**config.mk**
```make
export PLATFORM = asap7
export DESIGN_NAME = ifetch_prefetch_queue_flat
export DESIGN_NICKNAME = d
export VERILOG_FILES = /design/src/rtl/ifetch_prefetch_queue_if.sv /design/src/rtl/ifetch_prefetch_queue.sv /design/src/flat_wrapper.sv
export SDC_FILE = /design/constraint.sdc
export NUM_CORES = 1
export LEC_CHECK = 0
export ABC_AREA = 1
export BUFFER_PORTS_ARGS = -buffer_cell BUFx3_ASAP7_75t_R
export CAP_MARGIN = 0
export CORE_ASPECT_RATIO = 0.5
export CORE_MARGIN = 1.5
export CORE_UTILIZATION = 45
export CORNER = WC
export CTS_CLUSTER_DIAMETER = 8
export DETAILED_ROUTE_END_ITERATION = 8
export PLACE_DENSITY = 0.7
export SETUP_SLACK_MARGIN = 2.0
export SLEW_MARGIN = 20
export SYNTH_ARGS = -nofsm -noshare
export SYNTH_HDL_FRONTEND = slang
export SYNTH_SLANG_ARGS = --single-unit
export TNS_END_PERCENT = 5
```
**constraint.sdc**
```tcl
# times in ps, capacitances in fF
create_clock -name clk -period 711 [get_ports clk]
set_input_delay 142.2 -clock clk [delete_from_list [all_inputs] [get_ports clk]]
set_output_delay 142.2 -clock clk [all_outputs]
set_load 1 [all_outputs]
```
**src/rtl/ifetch_prefetch_queue_if.sv**
```systemverilog
// Bus bundle for the instruction prefetch queue: byte memory port,
// branch redirect and the instruction stream handed to execute.
// master = fetch unit, slave = memory/arbiter/execute environment.
interface ifetch_prefetch_queue_if;
  logic        mem_req;
  logic        mem_grant;
  logic [15:0] mem_addr;
  logic        mem_cs;
  logic        mem_we;
  logic [7:0]  mem_rdata;
  logic        redirect_valid;
  logic [15:0] redirect_pc;
  logic        instr_valid;
  logic        instr_ready;
  logic [15:0] instr_data;
  logic [15:0] instr_pc;

  modport master (
    output mem_req, mem_addr, mem_cs, mem_we, instr_valid, instr_data, instr_pc,
    input  mem_grant, mem_rdata, redirect_valid, redirect_pc, instr_ready
  );

  modport slave (
    input  mem_req, mem_addr, mem_cs, mem_we, instr_valid, instr_data, instr_pc,
    output mem_grant, mem_rdata, redirect_valid, redirect_pc, instr_ready
  );
endinterface

```
**src/rtl/ifetch_prefetch_queue.sv**
```systemverilog
// Instruction prefetch queue: fetches 16-bit instructions as two byte reads
// (lo at PC, hi at PC+1), queues {instr, pc} in a DEPTH-entry FIFO, and
// flushes/restarts on a branch redirect.
// Optional: define IFETCH_STALL_CNT_EN to add the fetch_stall_cnt output,
// counting cycles where execute is ready but no instruction is available.
module ifetch_prefetch_queue #(
  parameter int          DEPTH    = 4,
  parameter logic [15:0] RESET_PC = 16'h0800
) (
  input  logic clk,
  input  logic rst,
  ifetch_prefetch_queue_if.master bus
`ifdef IFETCH_STALL_CNT_EN
  ,
  output logic [15:0] fetch_stall_cnt
`endif
);
  localparam int PW = $clog2(DEPTH);

  typedef enum logic [1:0] {ADDR_LO, DATA_LO, ADDR_HI, DATA_HI} state_t;

  state_t        state;
  logic [15:0]   fetch_pc;
  logic [7:0]    lo_byte;
  logic [15:0]   q_data [DEPTH];
  logic [15:0]   q_pc   [DEPTH];
  logic [PW-1:0] rd_ptr, wr_ptr;
  logic [PW:0]   count;
  logic          pop, push, start;

  assign pop   = bus.instr_valid & bus.instr_ready;
  assign push  = (state == DATA_HI);
  // A pop in this cycle frees a slot, so it lets a new fetch start at once.
  assign start = (int'(count) - int'(pop)) < DEPTH;

  // Head of the FIFO; zeroed when empty so nothing stale leaks out.
  assign bus.instr_valid = (count != '0);
  assign bus.instr_data  = bus.instr_valid ? q_data[rd_ptr] : 16'h0000;
  assign bus.instr_pc    = bus.instr_valid ? q_pc[rd_ptr]   : 16'h0000;
  assign bus.mem_we      = 1'b0;

  // Memory port: address phase depends on the grant seen this cycle.
  always_comb begin
    bus.mem_req  = 1'b0;
    bus.mem_cs   = 1'b0;
    bus.mem_addr = 16'h0000;
    if (!rst) begin
      case (state)
        ADDR_LO: if (start) begin
          bus.mem_req = 1'b1;
          if (bus.mem_grant) begin
            bus.mem_cs   = 1'b1;
            bus.mem_addr = fetch_pc;
          end
        end
        DATA_LO: bus.mem_req = 1'b1;
        ADDR_HI: begin
          bus.mem_req = 1'b1;
          if (bus.mem_grant) begin
            bus.mem_cs   = 1'b1;
            bus.mem_addr = fetch_pc + 16'd1;
          end
        end
        DATA_HI: bus.mem_req = 1'b1;
        default: ;
      endcase
    end
  end

  // Fetch sequencer: two byte reads per instruction; redirect abandons any
  // in-flight read and restarts at the new PC.
  always_ff @(posedge clk) begin
    if (rst) begin
      state    <= ADDR_LO;
      fetch_pc <= RESET_PC;
      lo_byte  <= 8'h00;
    end else if (bus.redirect_valid) begin
      state    <= ADDR_LO;
      fetch_pc <= bus.redirect_pc;
    end else begin
      case (state)
        ADDR_LO: if (start && bus.mem_grant) state <= DATA_LO;
        DATA_LO: begin
          lo_byte <= bus.mem_rdata;
          state   <= ADDR_HI;
        end
        ADDR_HI: if (bus.mem_grant) state <= DATA_HI;
        DATA_HI: begin
          fetch_pc <= fetch_pc + 16'd2;
          state    <= ADDR_LO;
        end
        default: state <= ADDR_LO;
      endcase
    end
  end

  // Instruction FIFO; redirect empties it and discards a same-cycle pop/push.
  always_ff @(posedge clk) begin
    if (rst || bus.redirect_valid) begin
      rd_ptr <= '0;
      wr_ptr <= '0;
      count  <= '0;
    end else begin
      if (push) begin
        q_data[wr_ptr] <= {bus.mem_rdata, lo_byte};
        q_pc[wr_ptr]   <= fetch_pc;
        wr_ptr         <= wr_ptr + PW'(1);
      end
      if (pop) rd_ptr <= rd_ptr + PW'(1);
      case ({push, pop})
        2'b10:   count <= count + (PW+1)'(1);
        2'b01:   count <= count - (PW+1)'(1);
        default: ;
      endcase
    end
  end

`ifdef IFETCH_STALL_CNT_EN
  // Saturating count of cycles execute waited on an empty queue.
  always_ff @(posedge clk) begin
    if (rst) fetch_stall_cnt <= 16'h0000;
    else if (bus.instr_ready && !bus.instr_valid && fetch_stall_cnt != 16'hFFFF)
      fetch_stall_cnt <= fetch_stall_cnt + 16'd1;
  end
`endif
endmodule

```
**src/flat_wrapper.sv**
```systemverilog
// flat-port wrapper written by rule: the top's interface ports become plain ports
module ifetch_prefetch_queue_flat 
#(
  parameter int          DEPTH    = 4,
  parameter logic [15:0] RESET_PC = 16'h0800
)
  (clk, rst, bus_mem_req, bus_mem_addr, bus_mem_cs, bus_mem_we, bus_instr_valid, bus_instr_data, bus_instr_pc, bus_mem_grant, bus_mem_rdata, bus_redirect_valid, bus_redirect_pc, bus_instr_ready);
  ifetch_prefetch_queue_if bus_i ();
  input  logic clk;
  input  logic rst;
  output wire logic [$bits(bus_i.mem_req)-1:0] bus_mem_req;
  output wire logic [$bits(bus_i.mem_addr)-1:0] bus_mem_addr;
  output wire logic [$bits(bus_i.mem_cs)-1:0] bus_mem_cs;
  output wire logic [$bits(bus_i.mem_we)-1:0] bus_mem_we;
  output wire logic [$bits(bus_i.instr_valid)-1:0] bus_instr_valid;
  output wire logic [$bits(bus_i.instr_data)-1:0] bus_instr_data;
  output wire logic [$bits(bus_i.instr_pc)-1:0] bus_instr_pc;
  input wire logic [$bits(bus_i.mem_grant)-1:0] bus_mem_grant;
  input wire logic [$bits(bus_i.mem_rdata)-1:0] bus_mem_rdata;
  input wire logic [$bits(bus_i.redirect_valid)-1:0] bus_redirect_valid;
  input wire logic [$bits(bus_i.redirect_pc)-1:0] bus_redirect_pc;
  input wire logic [$bits(bus_i.instr_ready)-1:0] bus_instr_ready;
  assign bus_mem_req = bus_i.mem_req;
  assign bus_mem_addr = bus_i.mem_addr;
  assign bus_mem_cs = bus_i.mem_cs;
  assign bus_mem_we = bus_i.mem_we;
  assign bus_instr_valid = bus_i.instr_valid;
  assign bus_instr_data = bus_i.instr_data;
  assign bus_instr_pc = bus_i.instr_pc;
  assign bus_i.mem_grant = bus_mem_grant;
  assign bus_i.mem_rdata = bus_mem_rdata;
  assign bus_i.redirect_valid = bus_redirect_valid;
  assign bus_i.redirect_pc = bus_redirect_pc;
  assign bus_i.instr_ready = bus_instr_ready;
  ifetch_prefetch_queue #(.DEPTH(DEPTH), .RESET_PC(RESET_PC)) u_core (.clk(clk), .rst(rst), .bus(bus_i));
endmodule
```
Word level (Yosys, flattened, before mapping):

Memory sizes are Yosys's and may differ from the RTL's. A register that Yosys moved wholly into a read port is not among the register bits.
Index checks and enable logic that the tools add are counted.
W data, S select, Z words.

* add/sub/neg operators: 7
* reduce and logical (&&, ||, !) cells: 10
* bitwise operators: 2
* mux-type cells: 27
* multiply operators: 0
* divide/modulo/power cells: 0
* $lt $le $gt $ge: 1
* shift operators: 0
* eq/ne operators: 7

Operator list (number)
* $mux W16: 8
* $lt A32 B4 Y1 const B: 1
* $pmux W16 S2: 1
* $add A16 B1 Y16 const B: 1
* $add A16 B2 Y16 const B: 1
* $mux W2: 6
* $mux W1: 8
* $pmux W2 S4: 1
* $eq A2 B2 Y1 const B: 3
* $pmux W3 S2: 1
* $add A2 B1 Y2 const B: 2
* $eq A2 B1 Y1 const B: 2
* $pmux W1 S2: 2
* $reduce_and A2 Y1: 2
* $reduce_bool A2 Y1: 2
* $sub A3 B1 Y4: 1
* $add A3 B1 Y3 const B: 1
* $reduce_bool A3 Y1: 1
* $reduce_or A3 Y1: 1
* $sub A3 B1 Y3 const B: 1
* $logic_not A2 Y1: 1
* $ne A2 B1 Y1 const B: 1
* $ne A2 B2 Y1 const B: 1
* $reduce_or A2 Y1: 1
* other kinds (4): 4

* bits in read-only memories: 0
* output and inout port bits: 52
* logic and storage cells: 62
* input port bits: 29
* memory bits (writable): 128
* memories: 2
* bits in latches: 0
* register bits: 33

Memory list
* u_core.q_data: words 4, width 16, read ports 1, clocked after memory_dff 1, wr ports 1, RTL line ifetch_prefetch_queue.sv:25 `logic [15:0] q_data [DEPTH];`
* u_core.q_pc: words 4, width 16, read ports 1, clocked after memory_dff 1, wr ports 1, RTL line ifetch_prefetch_queue.sv:26 `logic [15:0] q_pc [DEPTH];`

Logic depth before layout (Yosys ltp):

Gate-level depths: netlist of the first run.

* depth after elaboration: 7
* gate-level depth with buffers: 9
* mapped depth without buffers: 8

Worst setup path before layout of the first run:

Ideal clock, no wire load.

* path type: register -> output
* start point: register u_core.state[1]
* end point: output port bus_mem_addr[3]
* stages on the path, launching flop included: 7
* data required time: 568.8 ps
* arrival: 355.1 ps
* slack: 213.7 ps
* path through: DFFHQNx1 -> INVx1 -> AND3x1 -> BUFx3 -> INVx2 -> OR3x1 -> AOI21x1

* cells in the longest elaborated chain, start to end: 3

RTL lines
* start: declaration: RTL line ifetch_prefetch_queue.sv:22 `state_t state;`
* start signal: assignment: RTL line ifetch_prefetch_queue.sv:74 `state <= ADDR_LO;`
* start signal: assignment: RTL line ifetch_prefetch_queue.sv:78 `state <= ADDR_LO;`
* start signal: assignment: RTL line ifetch_prefetch_queue.sv:82 `ADDR_LO: if (start && bus.mem_grant) state <= DATA_LO;`
* $eq A2 B2 Y1 or $logic_not A2 Y1 (tied branches): RTL line ifetch_prefetch_queue.sv:48 `case (state)`
* $pmux W16 S2 (*): RTL line ifetch_prefetch_queue.sv:48
* $mux W16 (*): RTL line ifetch_prefetch_queue.sv:47 `if (!rst) begin`
* end: declaration: RTL line flat_wrapper.sv:12 `output wire logic [$bits(bus_i.mem_addr)-1:0] bus_mem_addr;`

Every way passes the cells marked *; elsewhere a longest branch is shown, timed or not.

Final worst setup path of the first run:

* start point: register u_core.count[0]
* end point: output port bus_mem_addr[13]

* cells in the longest elaborated chain, start to end: 7

RTL lines
* start: declaration: RTL line ifetch_prefetch_queue.sv:28 `logic [PW:0] count;`
* start signal: assignment: RTL line ifetch_prefetch_queue.sv:111 `2'b10: count <= count + (PW+1)'(1);`
* start signal: assignment: RTL line ifetch_prefetch_queue.sv:112 `2'b01: count <= count - (PW+1)'(1);`
* $reduce_bool A3 Y1: RTL line ifetch_prefetch_queue.sv:37 `assign bus.instr_valid = (count != '0);`
* $and A1 B1 Y1: RTL line ifetch_prefetch_queue.sv:31 `assign pop = bus.instr_valid & bus.instr_ready;`
* $sub A3 B1 Y4 (*): RTL line ifetch_prefetch_queue.sv:34 `assign start = (int'(count) - int'(pop)) < DEPTH;`
* $lt A32 B4 Y1 (*): RTL line ifetch_prefetch_queue.sv:34
* $mux W16 (*): RTL line ifetch_prefetch_queue.sv:49 `ADDR_LO: if (start) begin`
* $pmux W16 S2 (*): RTL line ifetch_prefetch_queue.sv:48
* $mux W16 (*): RTL line ifetch_prefetch_queue.sv:47

Marked as above.

==> results of run 1 <==
[sequential cells by signal, summed over array words and instances (netlist names), named ones only]
register and flops:
u_core.count 3, u_core.rd_ptr 2, u_core.lo_byte 8, u_core.q_pc 64, u_core.state 2, u_core.q_data 64
u_core.wr_ptr 2, u_core.fetch_pc 16
[final timing paths]
path	from	endpoint	slack, ps	cells past startpoint
max reg2reg	u_core.state[0]	u_core.q_pc[3][12]	132	7
min	bus_redirect_pc[6]	u_core.fetch_pc[6]	58	3
min reg2reg	u_core.rd_ptr[1]	register	97	2
max	u_core.count[0]	bus_mem_addr[13]	33	8
[per-stage QoR]
step | std cells | hold WS [ps] | area [sq um] | power, mW
after floorplan | 947 | 98.20 | 121.8 | 0.2623
after global placement | 1049 | 102.0 | 124.3 | 0.2689
after detailed placement | 1049 | 104.1 | 124.3 | 0.2693
after CTS | 1080 | 56.32 | 132.5 | 0.5312
after global routing | 1084 | 54.52 | 133.7 | 0.5409
final | 1084 | 57.71 | 133.7 | 0.5301
[synth_stat cells, types with 2 or more instances]
cell      count  area [sq um]
BUFx2        47         3.426
AO21x2       72         7.348
BUFx3        11        0.9623
XOR2x2        3        0.4811
AOI22x1       7         1.021
AO22x1        6        0.7873
OA211x2       9         1.050
DFFHQNx1    163         47.53
OR4x1         8        0.8165
AOI21x1      59         6.882
NOR3x1        3        0.4811
OAI21x1      19         2.216
NAND2x1      37         3.237
NAND3x1       4        0.6415
AO21x1      200         17.50
BUFx12f      13         3.412
OR2x2         2        0.1750
BUFx4f        3        0.3499
NOR2x1      167         14.61
OAI22x1       2        0.2916
INVx5         2        0.2041
INVx1        49         2.143
NOR2x2        2        0.2916
AND3x1        8        0.6998
OR3x1        12         1.050
AND4x2        3        0.3499
OA21x2       17         1.735
AND2x2       10        0.8748
NAND2x2       2        0.2916
[power by group]
part,switching [mW],internal (mW)
clock,0.0924,0.174
sequential,0.00574,0.222
combinational,0.0172,0.0170
[cells by family (layout without fill, tap and decap cells)]
| family | count (synthesis) | count (layout) |
|---|---|---|
| xor+xnor | 4 | 4 |
| flops | 163 | 163 |
| simple gates | 258 | 258 |
| other cells | 1 | 1 |
| compound gates | 393 | 393 |
| buf+inv | 128 | 181 |
[tightest hold or removal path: cells and delay by family]
kind / cells / cell delay (ps)
AOI/OAI and AO/OA: 2 / 28
buffers and inverters: 1 / 22
[per-layer routing]
metal  track usage (%)  wire length (microns)  vias up
M6                   0                      0        0
M1                   -                      -     3272
M7                   0                      0        -
M5               1.895                     67        0
M4               2.273                    211       79
M3               14.74                   1140      416
M2               19.58                   1085     4540
[layout by cell type (no fill, tap or decap), types with 2 or more instances in the layout]
cell / instances
AND2x2: 10
AND3x1: 7
AND4x2: 3
AO21x1: 200
AO21x2: 72
AO22x1: 6
AOI21x1: 59
AOI22x1: 7
BUFx10: 4
BUFx12f: 3
BUFx16f: 16
BUFx2: 7
BUFx24: 2
BUFx3: 83
BUFx5: 2
BUFx6f: 3
CKINVDCx5p33: 2
DFFHQNx1: 162
INVx1: 46
INVx2: 3
INVx5: 4
INVx6: 2
NAND2x1: 36
NAND2x2: 3
NAND3x1: 4
NOR2x1: 166
NOR2x2: 3
NOR3x1: 3
OA211x2: 9
OA21x2: 17
OAI21x1: 19
OAI22x1: 2
OR2x2: 2
OR3x1: 12
OR4x1: 8
XOR2x2: 3
[final cells by class]
type	count	area (sq um)
fill	1279	129.7
multi-input combinational	655	63.50
sequential	163	47.55
timing repair buffer	97	9.317
clock buffer	26	7.261
inverter	53	2.581
tap	84	2.449
clock inverter	5	0.9623
tie	1	0.04374
[what timing repair did]
| item | 4_1_cts | 5_1_grt |
|---|---|---|
| cloned | 0 | 0 |
| resized for setup | 1 | 3 |
| endpoints found under the setup margin | 2 | 4 |
==> results.md, run 1 <==
- Num CTS Buffers: 17
- Num rows: 42
- Number of clock sinks: 163
- Hold Vio Cnt, Final: 0
- Pre-CTS setup slack: 98.47 ps
- Vias in the first global route: 7482
- WP buf/inv: 3
- Fin crit share: a little over nine tenths
- First-pass GRT wire length: between 3000 and 4000 microns
- Share of layout cells above drive strength 1: 26.00%
- Starting Density: between 40% and 50%
- CP Capture Type: output pin
- Yosys warns: 1
- WL final: 2504 microns
- CP Max Fanout: 6
- Compound-Gate Fraction of Synth Area: 32.20%
- Syn Inst Count: 947
- Setup Total Neg Slack: 0 ps
- Pre-antenna DRT Iters: 3
- Largest family of logic cells by synthesized area: compound AO/OA/AOI/OAI gates
- Adder-cell share of the synthesized area: 0%
- Num ports: 81
- Critical path's most frequent cell: INVx1
- Status: complete, no violations
- Max rail drop VDD: 1.993 mV
- Root buffer cell: BUFx8
- Critical path's top delay family: simple AND/OR/NAND/NOR gates
- Setup violations, final: 0
- Hold crit path type: in2reg
- CTS tree: done
- Max Clk Rate: 1.474 GHz
- Unrepaired setup endpoints after global routing: false
- Die Y-Extent: 14.63 microns
- IO buf count: 79
- H-tree levels: 4
- Number of DRC markers in iteration 0: 144
- Max Cap Viol: 0
- # hold bufs at CTS: 0
- Slowest cell on crit path: DFFHQNx1
- DR vias: ~8300
- CP Cell Sequence: NAND2x2 -> INVx1 -> AO21x1 -> NAND2x1 -> INVx1 -> AOI22x1 -> NOR2x1 -> BUFx3
- CP Data Required Time: 569 ps
- Async S/R FF share, synth: 0%
- Diode count: 0
- Flop and latch count out of synthesis: approximately 160
- Gr usage total: 7.909%
- Lkg Pwr: 1877 nW
- Main synth FF type: DFFHQNx1
- Core area: 263.3 sq um
- Drt drc: 0
- Max-slew headroom: 30.19%
- Simple-Gate Fraction of Synth Area: 19.32%
- Area growth syn-to-layout: 9.771%
- Via density: 7.663
- Seq/Total Area, Yosys: 39.04%
- Worst-margin pin slew: 223.4 ps
- Clk slew on worst S/H paths: 20 ps
- Post-Route Utilization: 50.76%
- Final worst slack: 32.58 ps
- Die Width: between 20 and 30 microns
- CP Class: reg2out
- Post-CTS Setup Inserts: 0
- Syn_area_per_cell: 0.1286 sq um
- Worst path max stage delay: roughly 110 ps
- Power Dens Cells: 3966 nW/um^2
- Syn nets: 976
- Area share of xor/xnor cells in the synthesized design: 0.5269%
- Nets: 1017
- Clk Latency, worst-skew pair: 114 ps
- Die Area: 384.2 sq um
- Crit path launch type: register
- Final Wtd Congestion: 0.5642
- Post-DRT Antenna Nets: 0
- CTS max path bufs: 2
- Largest net degree at the start of global routing: 65
- Clock skew: around 9.2 ps
- Pins Over Slew Limit: 0
- Syn Std Cell Area: 121.8 sq um
- Grt total ovfl: 0
- DR WL/cell: about 2.3 microns
- Dpl hpwl: 1687 microns
- Count of cell types in the netlist: 36
- CP arrival: between 500 and 600 ps
- Final min period: 678.4 ps
(Power assumes the default switching activity.)
==> run 2, diff against run 1 <==
--- a/config.mk
+++ b/config.mk
@@ -5,7 +5,6 @@
 export SDC_FILE = /design/constraint.sdc
 export NUM_CORES = 1
 export LEC_CHECK = 0
-export ABC_AREA = 1
 export BUFFER_PORTS_ARGS = -buffer_cell BUFx3_ASAP7_75t_R
 export CAP_MARGIN = 0
 export CORE_ASPECT_RATIO = 0.5
==> run 2 against run 1 <==
Clock skew grew 0.56 ps. Total power grew 3.6%. Combinational power shrank 7.9%. Synthesized area grew 1.6%. First-iteration DRC count grew 65%. Via count grew 4.3%. Final cell count grew 2.0%. Utilization grew 0.37 points. Flip-flop and latch count is the same. Sequential share of layout area shrank 0.57 points. Critical path type unchanged.
==> results.md, run 2 <==
- Max-slew headroom: 24.04%
- Multi-input gate area: between 60 and 70 sq um
- DR vias: 8664
- Via density: 7.834
- Number of DRC markers in iteration 0: 238
- Post-CTS Setup Inserts: 0
- H-tree levels: 4
- Clk Latency, worst-skew pair: 114 ps
- DR WL/cell: 2.313 microns
- Syn Std Cell Area: 123.8 sq um
- Critical path's top delay family: simple AND/OR/NAND/NOR gates
- Fillers: 1306
- Cell area after layout: around 140 sq um
- Slowest cell on crit path: DFFHQNx1
- Overall power: approximately 0.55 mW
- Die Y-Extent: 14.73 microns
- Num ports: between 80 and 90
- Grt total ovfl: 0
- Pre-antenna DRT Iters: 4
- M3 WL: 1197 microns
- CP Data Required Time: 569 ps
- Root buffer cell: BUFx8
- Core area: about 270 sq um
- Diode count: 0
- Cell accounting for the most synthesized area: DFFHQNx1
- Num rows: 42
- Max Clk Rate: 1.442 GHz
- WP buf/inv: 1
- Share of layout cells above drive strength 1: 41.78%
- Hold Vio Cnt, Final: 0
- CP Capture Type: output pin
- Die Width: 26.45 microns
- Area growth syn-to-layout: 9.802%
- Drt drc: 0
- Syn nets: 1026
- Fin crit share: 97.57%
- CTS tree: done
- Largest regs: u_core.q_data: 64 flops, u_core.q_pc: 64 flops, u_core.fetch_pc: 16 flops
- Placement Cell Area: 126.7 sq um
- Top-count cell post-synth: NAND2x1
- Dpl hpwl: 1707 microns
- Seq/Total Area, Yosys: between 30% and 40%
- Worst-margin pin slew: 243.1 ps
- Async S/R FF share, synth: 0%
- CP Class: reg2out
- Max Cap Viol: 0
- First-pass GRT wire length: 3970 microns
- Post-DRT Antenna Nets: 0
- Syn_area_per_cell: around 0.12 sq um
- Top cell type's share of synthesized area: 38.41%
- Unrepaired setup endpoints after global routing: false
- Main synth FF type: DFFHQNx1
- CTS max path bufs: 2
- Pins Over Slew Limit: 0
- Synth cell count leaders: NAND2x1, DFFHQNx1, OA21x2
- Max rail drop VDD: 2.171 mV
- Syn Inst Count: 997
- Clock skew: 9.711 ps
- Clk slew on worst S/H paths: 20 ps
- Vias in the first global route: 7849
- Die Area: roughly 390 sq um
- CP arrival: between 500 and 600 ps
- Num CTS Buffers: 17
- CP Max Fanout: 11
- Largest net degree at the start of global routing: 57
- Worst path max stage delay: between 100 and 150 ps
- Count of cell types in the netlist: 33
- Gr usage total: under 10%
- Number of clock sinks: 163
- Crit path launch type: register
- Status: complete, no violations
- Yosys warns: 1
- Nets: around 1000
- Starting Density: 46.57%
- Hold crit path type: in2reg
- R2r setup slk: 236 ps
- M4 routed WL: 218 microns
- Power Dens Cells: 4043 nW/um^2
- Routed M2 length: 1044 microns
- WL final: ~2600 microns
- Flop and latch count out of synthesis: 163
- Lkg Pwr: 1981 nW
- Final Wtd Congestion: 0.5705
- Setup violations, final: 0
- CP Cell Sequence: OR5x1 -> NOR3x1 -> AO21x1 -> AOI221x1 -> BUFx3
- Main area contributors after synthesis: DFFHQNx1, NAND2x1, OA21x2
- Fin Hold WS: 58.12 ps
- Most frequent cells in the layout: NAND2x1, DFFHQNx1, OA21x2
- Setup Total Neg Slack: 0 ps
- Final min period: 693.7 ps
- Register Area: ~48 sq um
- IO buf count: a little under 80
- Commonest non-fill, non-tap cell in the layout: NAND2x1
run 2: through the flow:
step / utilization (%) / cells / setup slack [ps]
6_report: 51.13 / 1106 / 17.29
5_1_grt: 51.13 / 1106 / 2.709
4_1_cts: 51.12 / 1106 / 18.50
3_5_place_dp: 47.68 / 1074 / 88.33
3_3_place_gp: 47.68 / 1074 / 91.53
2_1_floorplan: - / 997 / 192.2
run 2: path summary, 6_finish.rpt:
kind                      startpoint                  to  cells past startpoint
setup / recovery  u_core.fetch_pc[5]    bus_mem_addr[11]                      5
hold / removal    bus_redirect_pc[8]  u_core.fetch_pc[8]                      2
setup reg to reg     u_core.state[0]   u_core.q_pc[1][3]                      5
hold reg to reg   u_core.q_pc[1][14]  u_core.q_pc[1][14]                      1
run 2: power breakdown:
part	internal (mW)	total [mW]	switching (mW)
clock	0.191	0.288	0.0968
sequential	0.221	0.229	0.00756
combinational	0.0179	0.0326	0.0134
total	0.430	0.549	0.118
run 2: what timing repair did:
action	4_1_cts	5_1_grt
setup endpoints to repair	0	3
resized for setup	0	1
hold buffers	0	0
run 2: cell families (layout without fill, tap and decap cells):
| logic type | after synthesis | count (layout) | share of synthesized area, % |
|---|---|---|---|
| AOI/OAI and AO/OA | 294 | 294 | 26.00 |
| and+or+nand+nor | 335 | 335 | 24.21 |
| other | 1 | 1 | 0.03534 |
| DFF | 163 | 163 | 38.41 |
| xor gates and xnor gates | 12 | 12 | 1.555 |
| buffers and inverters | 192 | 217 | 9.790 |
run 2: routing by layer:
layer  GRT usage [%]  vias up
M1                 -     3355
M2             18.35     4709
M3             15.46      490
M4             2.273      108
M5             2.603        2
M6                 0        0
M7                 0        -
run 2: layout make-up:
| cell class | instances | area share [%] |
|---|---|---|
| multi-input cells | 641 | 47.15 |
| inverters | 84 | 2.715 |
| clock inverters | 7 | 0.9979 |
| well taps | 84 | 1.803 |
| flip-flops and latches | 163 | 35.00 |
| repair buffers | 101 | 6.577 |
| clock buffers | 25 | 5.730 |
| tie cells | 1 | 0.03219 |
